Note: the PDK is modified. The flow below ran on IHP SG13G2 with a modified .lib file, in which the cells' delays, pin capacitances and power were randomly rescaled. The results are therefore not those of the original IHP SG13G2. The other PDK files (.lef, .gds, wire RC) are unchanged.

===== src/rtl/tt_rebot_alu_sequencer.sv =====
// tt_rebot_alu_sequencer
//   Byte-serial command front end for the lingret ALU. Collects a three-byte
//   command (instruction, operand A, operand B) from a valid/ready byte
//   stream, holds it on the ALU ports, waits ALU_LAT cycles, then captures the
//   ALU result and offers it with zero/error flags on a valid/ready output.
// Ports
//   clk, rst                 clock (rising edge), asynchronous active-high reset
//   i_in_data/i_in_valid     command byte stream in
//   o_in_ready               sequencer accepts a byte this cycle
//   i_abort                  synchronous command abort
//   o_alu_instr/o_alu_a/b    command held on the ALU inputs
//   i_alu_result             combinational ALU output
//   o_res_data/zero/err      captured result and flags
//   o_res_valid/i_res_ready  result handshake
//   o_cmd_count              completed result handshakes (wraps at 256)
module tt_rebot_alu_sequencer #(
  parameter int DATA_W  = 8,
  parameter int ALU_LAT = 1
) (
  input  logic              clk,
  input  logic              rst,
  input  logic [DATA_W-1:0] i_in_data,
  input  logic              i_in_valid,
  output logic              o_in_ready,
  input  logic              i_abort,
  output logic [DATA_W-1:0] o_alu_instr,
  output logic [DATA_W-1:0] o_alu_a,
  output logic [DATA_W-1:0] o_alu_b,
  input  logic [DATA_W-1:0] i_alu_result,
  output logic [DATA_W-1:0] o_res_data,
  output logic              o_res_zero,
  output logic              o_res_err,
  output logic              o_res_valid,
  input  logic              i_res_ready,
  output logic [7:0]        o_cmd_count
);

  localparam logic [3:0] LAT_LOAD = 4'(ALU_LAT);

  typedef enum logic [2:0] {
    GET_OP = 3'd0,
    GET_A  = 3'd1,
    GET_B  = 3'd2,
    EXEC   = 3'd3,
    RESULT = 3'd4
  } state_t;

  state_t     state_reg, state_next;
  logic       ready_en_reg;   // keeps o_in_ready low until the first edge after reset
  logic [3:0] wait_cnt_reg;
  logic       in_fire, res_fire, bad_op, last_wait;

  assign o_in_ready = ready_en_reg &&
                      ((state_reg == GET_OP) || (state_reg == GET_A) || (state_reg == GET_B));
  // An abort drops whatever byte is offered in the same cycle.
  assign in_fire    = i_in_valid && o_in_ready && !i_abort;
  // A handshake still counts when it coincides with an abort.
  assign res_fire   = o_res_valid && i_res_ready;
  // Opcodes 110 and 111 are reported as errors without consulting the ALU.
  assign bad_op     = (o_alu_instr[2:1] == 2'b11);
  assign last_wait  = (state_reg == EXEC) && (wait_cnt_reg == 4'd1);

  always_ff @(posedge clk or posedge rst) begin
    if (rst) begin
      state_reg <= GET_OP;
    end else begin
      state_reg <= state_next;
    end
  end

  always_comb begin
    state_next = state_reg;
    if (i_abort) begin
      state_next = GET_OP;
    end else begin
      case (state_reg)
        GET_OP: if (in_fire) state_next = GET_A;
        GET_A:  if (in_fire) state_next = GET_B;
        GET_B:  if (in_fire) state_next = bad_op ? RESULT : EXEC;
        EXEC:   if (last_wait) state_next = RESULT;
        RESULT: if (res_fire) state_next = GET_OP;
        default: state_next = GET_OP;
      endcase
    end
  end

  always_ff @(posedge clk or posedge rst) begin
    if (rst) begin
      ready_en_reg <= 1'b0;
      wait_cnt_reg <= 4'd0;
      o_alu_instr  <= '0;
      o_alu_a      <= '0;
      o_alu_b      <= '0;
      o_res_data   <= '0;
      o_res_zero   <= 1'b0;
      o_res_err    <= 1'b0;
      o_res_valid  <= 1'b0;
      o_cmd_count  <= 8'd0;
    end else begin
      ready_en_reg <= 1'b1;

      if (in_fire) begin
        case (state_reg)
          GET_OP: o_alu_instr <= i_in_data;
          GET_A:  o_alu_a     <= i_in_data;
          GET_B: begin
            o_alu_b <= i_in_data;
            if (bad_op) begin
              // Unsupported opcode: report immediately, the ALU is never consulted.
              o_res_data  <= '0;
              o_res_zero  <= 1'b1;
              o_res_err   <= 1'b1;
              o_res_valid <= 1'b1;
            end else begin
              wait_cnt_reg <= LAT_LOAD;
            end
          end
          default: ;
        endcase
      end

      // The edge that takes the counter from 1 to 0 is the sample edge.
      if ((state_reg == EXEC) && !i_abort) begin
        wait_cnt_reg <= wait_cnt_reg - 4'd1;
        if (last_wait) begin
          o_res_data  <= i_alu_result;
          o_res_zero  <= (i_alu_result == '0);
          o_res_err   <= 1'b0;
          o_res_valid <= 1'b1;
        end
      end

      if (res_fire) begin
        o_res_valid <= 1'b0;
        o_cmd_count <= o_cmd_count + 8'd1;
      end

      if (i_abort) begin
        o_res_valid <= 1'b0;
      end
    end
  end

endmodule


===== config.mk =====
export PLATFORM = ihp-sg13g2
export DESIGN_NAME = tt_rebot_alu_sequencer
export DESIGN_NICKNAME = d
export VERILOG_FILES = /design/src/rtl/tt_rebot_alu_sequencer.sv
export SDC_FILE = /design/constraint.sdc
export NUM_CORES = 1
export LEC_CHECK = 0
export BUFFER_PORTS_ARGS = -buffer_cell sg13g2_buf_1
export CORE_ASPECT_RATIO = 0.6
export CORE_MARGIN = 20
export CORE_UTILIZATION = 30
export CTS_CLUSTER_SIZE = 7
export DETAILED_ROUTE_END_ITERATION = 10
export GPL_ROUTABILITY_DRIVEN = 0
export LIB_FILES = /design/modified/sg13g2_stdcell_typ_1p20V_25C.lib
export PLACE_DENSITY = 0.6
export SLEW_MARGIN = 20
export SYNTH_ARGS = -nofsm -noshare
export SYNTH_HDL_FRONTEND = slang
export SYNTH_SLANG_ARGS = --single-unit

===== constraint.sdc =====
create_clock -name clk -period 3.7 [get_ports clk]
set_clock_uncertainty 0.1 [all_clocks]
set_input_delay 0.37 -clock clk [delete_from_list [all_inputs] [get_ports clk]]
set_output_delay 0.37 -clock clk [all_outputs]
set_load 0.01 [all_outputs]

===== ihp-sg13g2_excerpts/config.mk =====
# Some lines of ihp-sg13g2/config.mk
# A value set with ?= is a default, which the design's own settings replace.
export DONT_USE_CELLS += \
sg13g2_lgcp_1 \
sg13g2_sighold \
sg13g2_slgcp_1 \
sg13g2_dfrbp_2
export IO_PLACER_V ?= Metal2
export IO_PLACER_H ?= Metal3
export MIN_ROUTING_LAYER    ?= Metal2
export MAX_ROUTING_LAYER    ?= Metal5

===== ihp-sg13g2_excerpts/tech.lef =====
# Some lines of ihp-sg13g2/lef/sg13g2_tech.lef
LAYER Metal2
  TYPE ROUTING ;
  DIRECTION VERTICAL ;
  PITCH 0.48 ;
  WIDTH 0.20 ;
END Metal2
LAYER Metal3
  TYPE ROUTING ;
  DIRECTION HORIZONTAL ;
  PITCH 0.42 ;
  WIDTH 0.20 ;
END Metal3
LAYER Metal4
  TYPE ROUTING ;
  DIRECTION VERTICAL ;
  PITCH 0.48 ;
  WIDTH 0.20 ;
END Metal4
LAYER Metal5
  TYPE ROUTING ;
  DIRECTION HORIZONTAL ;
  PITCH 0.42 ;
  WIDTH 0.20 ;
END Metal5
# Some lines of ihp-sg13g2/lef/sg13g2_stdcell.lef
SITE CoreSite
  CLASS CORE ;
  SIZE 0.48 BY 3.78 ;
END CoreSite

===== ihp-sg13g2_excerpts/setRC.tcl =====
# Some lines of ihp-sg13g2/setRC.tcl
# Resistance in kohm and capacitance in pF, per um of wire. Final timing uses extracted values instead.
set_layer_rc -layer Metal2 -resistance 2.53519E-03 -capacitance 1.69121E-04
set_layer_rc -layer Metal3 -resistance 1.54329E-03 -capacitance 1.82832E-04
set_layer_rc -layer Metal4 -resistance 6.31424E-04 -capacitance 1.66454E-04
set_layer_rc -layer Metal5 -resistance 6.84051E-04 -capacitance 8.57431E-05
set_wire_rc -signal -resistance 2.07259E-03 -capacitance 1.73072E-04
set_wire_rc -clock -resistance 2.48603E-03 -capacitance 1.44812E-04

===== ihp-sg13g2_excerpts/modified/cells.lib =====
/* modified .lib: these are not the original PDK's values */
/* An excerpt, not the whole library; the values are the modified ones that the flow read. It holds,
   for a selection of cell families, the type with the most total area after synthesis. Some cells
   of the worst setup path after synthesis are included. Some of that path's arcs have their delay
   table, with only the index points near the path's slews and loads. Further tables are examples,
   with their first few index points only. Everything else is left out. */
/* /design/modified/sg13g2_stdcell_typ_1p20V_25C.lib (modified) */
library (sg13g2_stdcell_typ_1p20V_25C) {
  delay_model : table_lookup;
  capacitive_load_unit (1,pf);
  leakage_power_unit : "1pW";
  time_unit : "1ns";
  voltage_unit : "1V";
  nom_voltage : 1.2;
  power_lut_template (POWER_7x7ds1) {
    variable_1 : input_transition_time;
    variable_2 : total_output_net_capacitance;
  }
  lu_table_template (TIMING_DELAY_7x7ds1) {
    variable_1 : input_net_transition;
    variable_2 : total_output_net_capacitance;
  }
  power_lut_template (passive_POWER_7x1ds1) {
    variable_1 : input_transition_time;
  }
  cell (sg13g2_a21oi_1) {
    area : 9.072;
    cell_leakage_power : 135.083;
    pin (Y) {
      direction : "output";
      function : "!((A1*A2)+B1)";
      timing () {
        related_pin : "A1";
        timing_sense : negative_unate;
        timing_type : combinational;
        cell_rise (TIMING_DELAY_7x7ds1) {
          index_1 ("0.0186, 0.0966");
          index_2 ("0.001, 0.0234, 0.039");
          values ( \
            "0.0295534, 0.112583, 0.169304", \
            "0.0457681, 0.133032, 0.19002" \
          );
        }
      }
    }
    pin (A1) {
      direction : "input";
      capacitance : 0.00343587;
    }
    pin (A2) {
      direction : "input";
      capacitance : 0.00347642;
    }
    pin (B1) {
      direction : "input";
      capacitance : 0.00328125;
    }
  }
  cell (sg13g2_and2_1) {
    area : 9.072;
    cell_leakage_power : 205.039;
    pin (X) {
      direction : "output";
      function : "(A*B)";
      timing () {
        related_pin : "A";
        timing_sense : positive_unate;
        timing_type : combinational;
        cell_rise (TIMING_DELAY_7x7ds1) {
          index_1 ("0.0186, 0.0966, 0.174");
          index_2 ("0.001, 0.0234");
          values ( \
            "0.0331487, 0.067541", \
            "0.0492436, 0.0841225", \
            "0.0598055, 0.0950975" \
          );
        }
      }
    }
    pin (A) {
      direction : "input";
      capacitance : 0.00305107;
    }
    pin (B) {
      direction : "input";
      capacitance : 0.00304334;
    }
  }
  cell (sg13g2_buf_2) {
    area : 9.072;
    cell_leakage_power : 134.343;
    pin (X) {
      direction : "output";
      function : "A";
    }
    pin (A) {
      direction : "input";
      capacitance : 0.00343123;
    }
  }
  cell (sg13g2_buf_4) {
    area : 14.5152;
    pin (X) {
      direction : "output";
      function : "A";
      timing () {
        related_pin : "A";
        timing_sense : positive_unate;
        timing_type : combinational;
        cell_fall (TIMING_DELAY_7x7ds1) {
          index_1 ("0.0186, 0.0966");
          index_2 ("0.001, 0.0936");
          values ( \
            "0.0393401, 0.079787", \
            "0.0629024, 0.103985" \
          );
        }
      }
    }
    pin (A) {
      direction : "input";
      capacitance : 0.00484982;
    }
  }
  cell (sg13g2_dfrbpq_1) {
    area : 48.9888;
    cell_leakage_power : 403.308;
    pin (Q) {
      direction : "output";
      function : "IQ";
      timing () {
        related_pin : "CLK";
        timing_sense : non_unate;
        timing_type : rising_edge;
        cell_rise (TIMING_DELAY_7x7ds1) {
          index_1 ("0.0186, 0.0966");
          index_2 ("0.001, 0.0234");
          values ( \
            "0.131302, 0.186107", \
            "0.162862, 0.21815" \
          );
        }
      }
    }
    pin (CLK) {
      direction : "input";
      capacitance : 0.00268659;
      internal_power () {
        rise_power (passive_POWER_7x1ds1) {
          index_1 ("0.0186, 0.0966");
          values ( \
            "0.0107154, 0.0103407" \
          );
        }
      }
    }
    pin (D) {
      direction : "input";
      capacitance : 0.00137703;
    }
    pin (RESET_B) {
      direction : "input";
      capacitance : 0.00493406;
    }
    ff (IQ,IQN) {
      clear : "RESET_B'";
      clocked_on : "CLK";
      next_state : "D";
    }
  }
  cell (sg13g2_inv_1) {
    area : 5.4432;
    cell_leakage_power : 45.3623;
    pin (Y) {
      direction : "output";
      function : "!(A)";
      timing () {
        related_pin : "A";
        timing_sense : negative_unate;
        timing_type : combinational;
        cell_rise (TIMING_DELAY_7x7ds1) {
          index_1 ("0.0186, 0.0966, 0.174");
          index_2 ("0.001, 0.0234, 0.039");
          values ( \
            "0.0199478, 0.08235, 0.124293", \
            "0.0386384, 0.123558, 0.167172", \
            "0.0479755, 0.156199, 0.2049" \
          );
        }
      }
    }
    pin (A) {
      direction : "input";
      capacitance : 0.00369901;
    }
  }
  cell (sg13g2_mux2_1) {
    area : 18.144;
    cell_leakage_power : 285.753;
    pin (X) {
      direction : "output";
      function : "(!S*A0)+(S*A1)";
      timing () {
        related_pin : "A0";
        timing_sense : positive_unate;
        timing_type : combinational;
        cell_rise (TIMING_DELAY_7x7ds1) {
          index_1 ("0.0186, 0.0966");
          index_2 ("0.001, 0.0234");
          values ( \
            "0.0738744, 0.139909", \
            "0.107082, 0.173428" \
          );
        }
      }
      internal_power () {
        related_pin : "S";
        rise_power (POWER_7x7ds1) {
          index_1 ("0.0186, 0.0966");
          index_2 ("0.001, 0.0234, 0.039");
          values ( \
            "0.00626297, 0.00652559, 0.00654456", \
            "0.00619995, 0.00644924, 0.00648954" \
          );
        }
      }
    }
    pin (A0) {
      direction : "input";
      capacitance : 0.00330885;
    }
    pin (A1) {
      direction : "input";
      capacitance : 0.00343269;
    }
    pin (S) {
      direction : "input";
      capacitance : 0.00600987;
    }
  }
  cell (sg13g2_nand2_1) {
    area : 7.2576;
    cell_leakage_power : 62.5591;
    pin (Y) {
      direction : "output";
      function : "!(A*B)";
      internal_power () {
        related_pin : "B";
        rise_power (POWER_7x7ds1) {
          index_1 ("0.0186, 0.0966");
          index_2 ("0.001, 0.0234, 0.039");
          values ( \
            "0.00180306, 0.00193944, 0.00191662", \
            "0.00166205, 0.00181361, 0.00181841" \
          );
        }
      }
    }
    pin (A) {
      direction : "input";
      capacitance : 0.00383829;
    }
    pin (B) {
      direction : "input";
      capacitance : 0.0039609;
    }
  }
  cell (sg13g2_nand2_2) {
    area : 10.8864;
    pin (Y) {
      direction : "output";
      function : "!(A*B)";
      timing () {
        related_pin : "B";
        timing_sense : negative_unate;
        timing_type : combinational;
        cell_rise (TIMING_DELAY_7x7ds1) {
          index_1 ("0.0186, 0.0966");
          index_2 ("0.001, 0.0468");
          values ( \
            "0.0172289, 0.0632273", \
            "0.0341409, 0.0934528" \
          );
        }
      }
    }
    pin (A) {
      direction : "input";
      capacitance : 0.00743685;
    }
    pin (B) {
      direction : "input";
      capacitance : 0.00759846;
    }
  }
  cell (sg13g2_nor3_1) {
    area : 9.072;
    cell_leakage_power : 131.216;
    pin (Y) {
      direction : "output";
      function : "!(A+B+C)";
      timing () {
        related_pin : "A";
        timing_sense : negative_unate;
        timing_type : combinational;
        cell_rise (TIMING_DELAY_7x7ds1) {
          index_1 ("0.0186, 0.0966");
          index_2 ("0.001, 0.0234, 0.039");
          values ( \
            "0.0575749, 0.206702, 0.309107", \
            "0.076755, 0.227238, 0.329964" \
          );
        }
      }
    }
    pin (A) {
      direction : "input";
      capacitance : 0.00280021;
    }
    pin (B) {
      direction : "input";
      capacitance : 0.0028107;
    }
    pin (C) {
      direction : "input";
      capacitance : 0.00269585;
    }
  }
  cell (sg13g2_o21ai_1) {
    area : 9.072;
    cell_leakage_power : 113.976;
    pin (Y) {
      direction : "output";
      function : "!((A1+A2)*B1)";
      timing () {
        related_pin : "A1";
        timing_sense : negative_unate;
        timing_type : combinational;
        cell_rise (TIMING_DELAY_7x7ds1) {
          index_1 ("0.0186, 0.0966, 0.174");
          index_2 ("0.001, 0.0234, 0.039");
          values ( \
            "0.0568153, 0.190083, 0.281336", \
            "0.0810461, 0.217627, 0.309121", \
            "0.0968014, 0.2412, 0.333029" \
          );
        }
      }
    }
    pin (A1) {
      direction : "input";
      capacitance : 0.00380985;
    }
    pin (A2) {
      direction : "input";
      capacitance : 0.00377488;
    }
    pin (B1) {
      direction : "input";
      capacitance : 0.00362688;
    }
  }
  cell (sg13g2_or2_1) {
    area : 9.072;
    pin (X) {
      direction : "output";
      function : "(A+B)";
      timing () {
        related_pin : "A";
        timing_sense : positive_unate;
        timing_type : combinational;
        cell_fall (TIMING_DELAY_7x7ds1) {
          index_1 ("0.0186, 0.0966");
          index_2 ("0.001, 0.0234, 0.039");
          values ( \
            "0.0890192, 0.151081, 0.185668", \
            "0.117204, 0.180056, 0.214673" \
          );
        }
      }
    }
    pin (A) {
      direction : "input";
      capacitance : 0.00214781;
    }
    pin (B) {
      direction : "input";
      capacitance : 0.00199849;
    }
  }
  cell (sg13g2_or4_1) {
    area : 14.5152;
    cell_leakage_power : 153.895;
    pin (X) {
      direction : "output";
      function : "(A+B+C+D)";
      timing () {
        related_pin : "A";
        timing_sense : positive_unate;
        timing_type : combinational;
        cell_fall (TIMING_DELAY_7x7ds1) {
          index_1 ("0.0186, 0.0966, 0.174");
          index_2 ("0.001, 0.0234");
          values ( \
            "0.178872, 0.26236", \
            "0.20401, 0.287478", \
            "0.222143, 0.306212" \
          );
        }
      }
    }
    pin (A) {
      direction : "input";
      capacitance : 0.00225143;
    }
    pin (B) {
      direction : "input";
      capacitance : 0.00217252;
    }
    pin (C) {
      direction : "input";
      capacitance : 0.00214402;
    }
    pin (D) {
      direction : "input";
      capacitance : 0.00207259;
    }
  }
  cell (sg13g2_tiehi) {
    area : 7.2576;
    cell_leakage_power : 68.518;
    pin (L_HI) {
      direction : "output";
      function : "1";
    }
  }
  cell (sg13g2_xnor2_1) {
    area : 14.5152;
    cell_leakage_power : 202.558;
    pin (Y) {
      direction : "output";
      function : "!(A^B)";
      timing () {
        related_pin : "A";
        timing_sense : non_unate;
        timing_type : combinational;
        cell_rise (TIMING_DELAY_7x7ds1) {
          index_1 ("0.0186, 0.0966, 0.174");
          index_2 ("0.001, 0.0234");
          values ( \
            "0.041885, 0.14354", \
            "0.0630921, 0.168309", \
            "0.0762663, 0.189703" \
          );
        }
      }
    }
    pin (A) {
      direction : "input";
      capacitance : 0.00652128;
    }
    pin (B) {
      direction : "input";
      capacitance : 0.00590244;
    }
  }
}

The following results are with the modified .lib, not the original.
======== Word-level counts from Yosys, hierarchy flattened ========
Index checks and enable logic that the tools add are counted.
cells by class
  add/subtract/negate cells ............... 2
  eq/ne operators ......................... 12
  mux-type cells .......................... 34
  reductions and logical operators ........ 18
operator list
  kind                                                                 number
  8-bit two-way mux                                                    5
  3-bit two-way mux                                                    7
  1-bit two-way mux                                                    17
  4-bit two-way mux                                                    4
  3-bit != test (second input constant)                                5
  3-bit case mux with 5 select lines                                   1
  8-bit by 1-bit adder with 8-bit output (second input constant)       1
  8-bit zero test                                                      1
  3-bit by 2-bit == test with 1-bit output (second input constant)     2
  1-bit logical AND                                                    6
  2-bit AND reduction                                                  3
  5-bit AND reduction                                                  1
  4-bit by 1-bit == test with 1-bit output (second input constant)     1
  2-bit nonzero test                                                   2
  4-bit by 1-bit subtractor with 4-bit output (second input constant)  1
  3-bit by 1-bit == test with 1-bit output (second input constant)     1
  3-bit == test (second input constant)                                1
  3-bit zero test                                                      1
  3-bit AND reduction                                                  1
  2-bit == test (second input constant)                                1
  1-bit logical OR                                                     2
  2-bit by 1-bit != test with 1-bit output (second input constant)     1
  1-bit zero test                                                      1
word-level totals
  register bits ........................... 51
  bits of input ports ..................... 21
  output and inout port bits .............. 44
  word-level logic and storage cells ...... 77

======== Longest topological paths before layout ========
  depth after elaboration ................. 11
  gate-level depth with buffers ........... 6
  gate-level depth less buffers ........... 4

======== Worst setup path after synthesis ========
OpenSTA, ideal clock, no wires.
  path kind ............................... in2reg
  start ................................... input i_abort
  end ..................................... register wait_cnt_reg[0]
  setup time .............................. 0.099 ns
  arrival time ............................ 0.862 ns
  required time ........................... 3.501 ns
  slack ................................... 2.639 ns
  cell stages on the path ................. 6
  path buffers ............................ 2
  path through ............................ or2_1 > buf_4 > or4_1 > buf_4 > nand2_2 > mux2_1
on the way
  word-level cells in the longest chain between the ends .. 4
  elaborated cells between the ends (all ways) .. 8
  classes of those cells .................. eq/ne: 1; mux: 1; reduce/logical: 6
RTL lines
  item                                                                                                    RTL line  source
  start: declaration                                                                                      25        input logic i_abort,
  1-bit zero test (*)                                                                                     56, 123
  1-bit logical AND (on tied branches)                                                                    123, 56
  2-bit by 1-bit != test with 1-bit output (no source line) / 2-bit nonzero test (equally long branches)  --
  3-bit AND reduction (no source line)                                                                    --
  end signal: assignment                                                                                  124       wait_cnt_reg <= wait_cnt_reg - 4'd1;
  end: declaration                                                                                        50        logic [3:0] wait_cnt_reg;
Mark *: on every way between the ends. The rest lies on a longest branch, timed or not.
A chain may end at the register's enable or synchronous reset.

======== Final worst setup path ========
  start ................................... input i_abort
  end ..................................... register o_alu_b[4]
on the way
  word-level cells in the longest chain between the ends .. 3
RTL lines
  item                                  RTL line  source
  1-bit zero test                       56        assign in_fire = i_in_valid && o_in_ready && !i_abort;
  1-bit logical AND                     56
  2-bit AND reduction (no source line)  --
  end signal: assignment                107       o_alu_b <= i_in_data;
  end: declaration                      28        output logic [DATA_W-1:0] o_alu_b,
Every way passes these cells.

======== Use of the excerpt's cells after synthesis ========
cells by type
  cell                           number  area of all instances (µm²)
  dfrbpq_1                       51      2,498.4
  mux2_1                         25      453.6
  nand2_1                        18      130.6
  o21ai_1                        11      99.8
  xnor2_1                        6       87.1
  inv_1                          14      76.2
  nor3_1                         6       54.4
  buf_2                          5       45.4
  a21oi_1                        4       36.3
  and2_1                         4       36.3
  buf_4                          2       29.0
  or4_1                          2       29.0
  or2_1                          2       18.1
  nand2_2                        1       10.9
  tiehi                          1       7.3
  types not in the excerpt (14)  38      406.4
  all cells                      190     4,018.9

======== Slew, load and delay along the worst setup path after synthesis ========
OpenSTA, ideal clock, no wires.
start of the path
  path kind ............................... in2reg
  input arrival ........................... 0.3700 ns
arc by arc
  cell     arc      transitions   slew at the input (ns)  load (pF)  cell delay (ns)
  or2_1    A -> X   fall -> fall  0.0000                  0.0046     0.0924
  buf_4    A -> X   fall -> fall  0.0318                  0.0291     0.0556
  or4_1    A -> X   fall -> fall  0.0234                  0.0046     0.1940
  buf_4    A -> X   fall -> fall  0.0456                  0.0188     0.0553
  nand2_2  B -> Y   fall -> rise  0.0190                  0.0034     0.0197
  mux2_1   A0 -> X  rise -> rise  0.0197                  0.0014     0.0754
at the end point
  arrival time ............................ 0.8624 ns
  required time ........................... 3.5012 ns
  slack ................................... 2.6388 ns

The following results are with the modified .lib, not the original.
==> flow_summary.yaml <==
die:
  die_y_um: 130
  start_util_pct: 31.1
  io_pins: 65
  rows: 23
  die_w_um: 189
  num_tap_cells: 0
  die_area_sq_um: 24600
  coreArea_sq_um: 12900
global_route:
  grt_use_metal2_pct: 8.72
  grt_overflow: 0
  grt_pass1_vias: 1757
  grt_max_degree: 9
  metal4_usage_pct: 0
  top_usage_layer: "Metal2"
  grt_first_pass_wirelength_um: 12000
  grtUsageTotal_pct: 4.34
  use_metal3_pct: 8.60
  antenna_found_initial: 0
detailed_routing:
  ant_nets: 0
  drt_iter0_markers: 35
  routed_wl_um: 7720
  drt_pass1_iterations: 4
  vias: 1588
  wire_per_inst_um: 28.5
  via_per_inst: 5.86
  drc_errors: 0
clock_network:
  clockBufferDepth: 2
  numClockSinks: 51
  cts_tree: "done"
  post_cts.repair.setup_buffers: 0
  insertion_delay_ns: 0.11
  clkTransAtPathRegs_ns: 0.02
  clockRootBuffer: "buf_8"
  cts_buffers: 9
  cts_resized: 0
  htree_levels: 3
  hold_buffers: 0
worst_hold_path:
  hold_path_class: "flop to flop"
  holdPathStages: 1
  min_from: "o_cmd_count[7]"
  whs_endpoint: "o_cmd_count[7]"
power_and_ir_drop:
  ir_drop_mv: 1.24
  fin_total_pwr_mw: 1.25
  leakage_nw: 615
  p_per_area_nw_per_um2: 264
logic_synthesis:
  netlist_area_sq_um: 4020
  synth.distinct_cells: 29
  yosysWarnings: 1
  avgSynthCellArea_sq_um: 21.2
  ys_seq_area_share_pct: 62.2
  synth_cells: 190
  syn_nets: 211
  ys_seq_elements: 51
setup_path:
  max_stage_delay_ns: 0.54
  slowest_stage: "nor3_1"
  cp.required_ns: 3.61
  critical_path_arrival_ns: 1.43
  crit_chain: "buf_1 > or2_1 > nor3_1 > mux2_1"
  path_max_fanout: 8
  critical_path_class: "input port to flop"
  r2r_slack_ns: 2.33
  worstReg2RegStart: "state_reg[2]"
  r2r_end: "o_alu_b[4]"
  cp-end-kind: "flop"
  reg2reg_depth: 3
  start_kind: "input port"
placement:
  port_buffers: 64
  place_area_sq_um: 4480
  place_hpwl_um: 6180
sta:
  worstMarginPinSlew_ns: 0.665
  layout_min_cycle_time_ns: 1.52
  setup-tns-final_ns: 0
  hold_ws_ns: 0.125
  max_freq_mhz: 658
  drv_fanout: 0
  setup_viol: 0
  maxSlewHeadroom_pct: 73.5
  fin_crit_sh_pct: 41.1
  grt_setup_unrepaired: "false"
  slew_violations: 0
  hold_viol: 0
layout:
  syn_to_final_growth_pct: 17.7
  drive_gt1_share_pct: 5.17
  fin_util_pct: 36.6
  final_area_sq_um: 4730
  fillers: 807
  final_cell_mix: "80 x buf_1, 51 x dfrbpq_1, 25 x mux2_1"
  final_common_cell: "buf_1"
  nets: 289
  antenna_cells: 0
job:
  maxCapViolations: 0
status:
  status: "finished clean"
[how the worst max path moves through the flow]
stage,from,end,cells past startpoint
2_1_floorplan,rst,o_alu_a[0],1
3_3_place_gp,i_abort,o_alu_b[5],4
3_5_place_dp,i_abort,o_alu_b[5],4
4_1_cts,i_abort,o_alu_b[4],4
5_1_grt,i_abort,o_alu_b[5],4
6_report,i_abort,o_alu_b[4],4
[per-layer routing]
metal | wire length, um | vias to the layer above
Metal1 | - | 845
Metal2 | 3280 | 735
Metal3 | 4410 | 8
Metal4 | 28 | 0
Metal5 | 0 | -
[cells by family (layout without fill, tap and decap cells)]
family | after synthesis | count (layout) | share of synthesized area [%]
other | 1 | 1 | 0.181
AND/OR/NAND/NOR | 66 | 66 | 15.5
flip-flops | 51 | 51 | 62.2
buffers and inverters | 22 | 103 | 3.93
XOR/XNOR | 8 | 8 | 2.89
multiplexers | 25 | 25 | 11.3
AO/OA/AOI/OAI | 17 | 17 | 4.06
[worst max-delay path: cells and delay by family]
kind / cells / cell delay (ns)
buffers and inverters: 1 / 0.05
and+or+nand+nor: 2 / 0.73
muxes: 1 / 0.27
[area by class of cell]
type                    instances  area [sq um]  share of cell area, %
flip-flops and latches         51          2500                   52.8
multi-input cells             116          1360                   28.7
repair buffers                 75           544                   11.5
clock buffers                  14           249                   5.26
inverters                      14          76.2                   1.61
tie cells                       1          7.26                  0.153
[through the flow]
stage               std cells  setup slack [ns]
finish                    271              2.18
global placement          257              2.10
CTS                       271              2.18
floorplan                 190              2.24
global route              271              2.13
detailed placement        257              2.05
[cell usage after synthesis (all sizes together)]
cell	instances	area share, %
dfrbpq	51	62
mux2	25	11
nand2	19	3.5
inv	14	1.9
nand3	11	2.5
o21ai	11	2.5
buf	8	2.0
nor2	7	1.4
nor3	7	1.8
xnor2	6	2.2
nand4	5	1.4
nor4	5	1.9
a21oi	4	0.90
and2	4	0.90
nand2b	2	0.45
or2	2	0.45
or4	2	0.72
xor2	2	0.72
a21o	1	0.32
a221oi	1	0.36
and4	1	0.36
nor2b	1	0.23
tiehi	1	0.18
[power by group]
group / total, mW / switching, mW / internal, mW
registers: 0.851 / 0.0350 / 0.816
logic: 0.120 / 0.0718 / 0.0477
clock network: 0.279 / 0.146 / 0.133
Note: power is estimated with default switching activity, not from simulation.
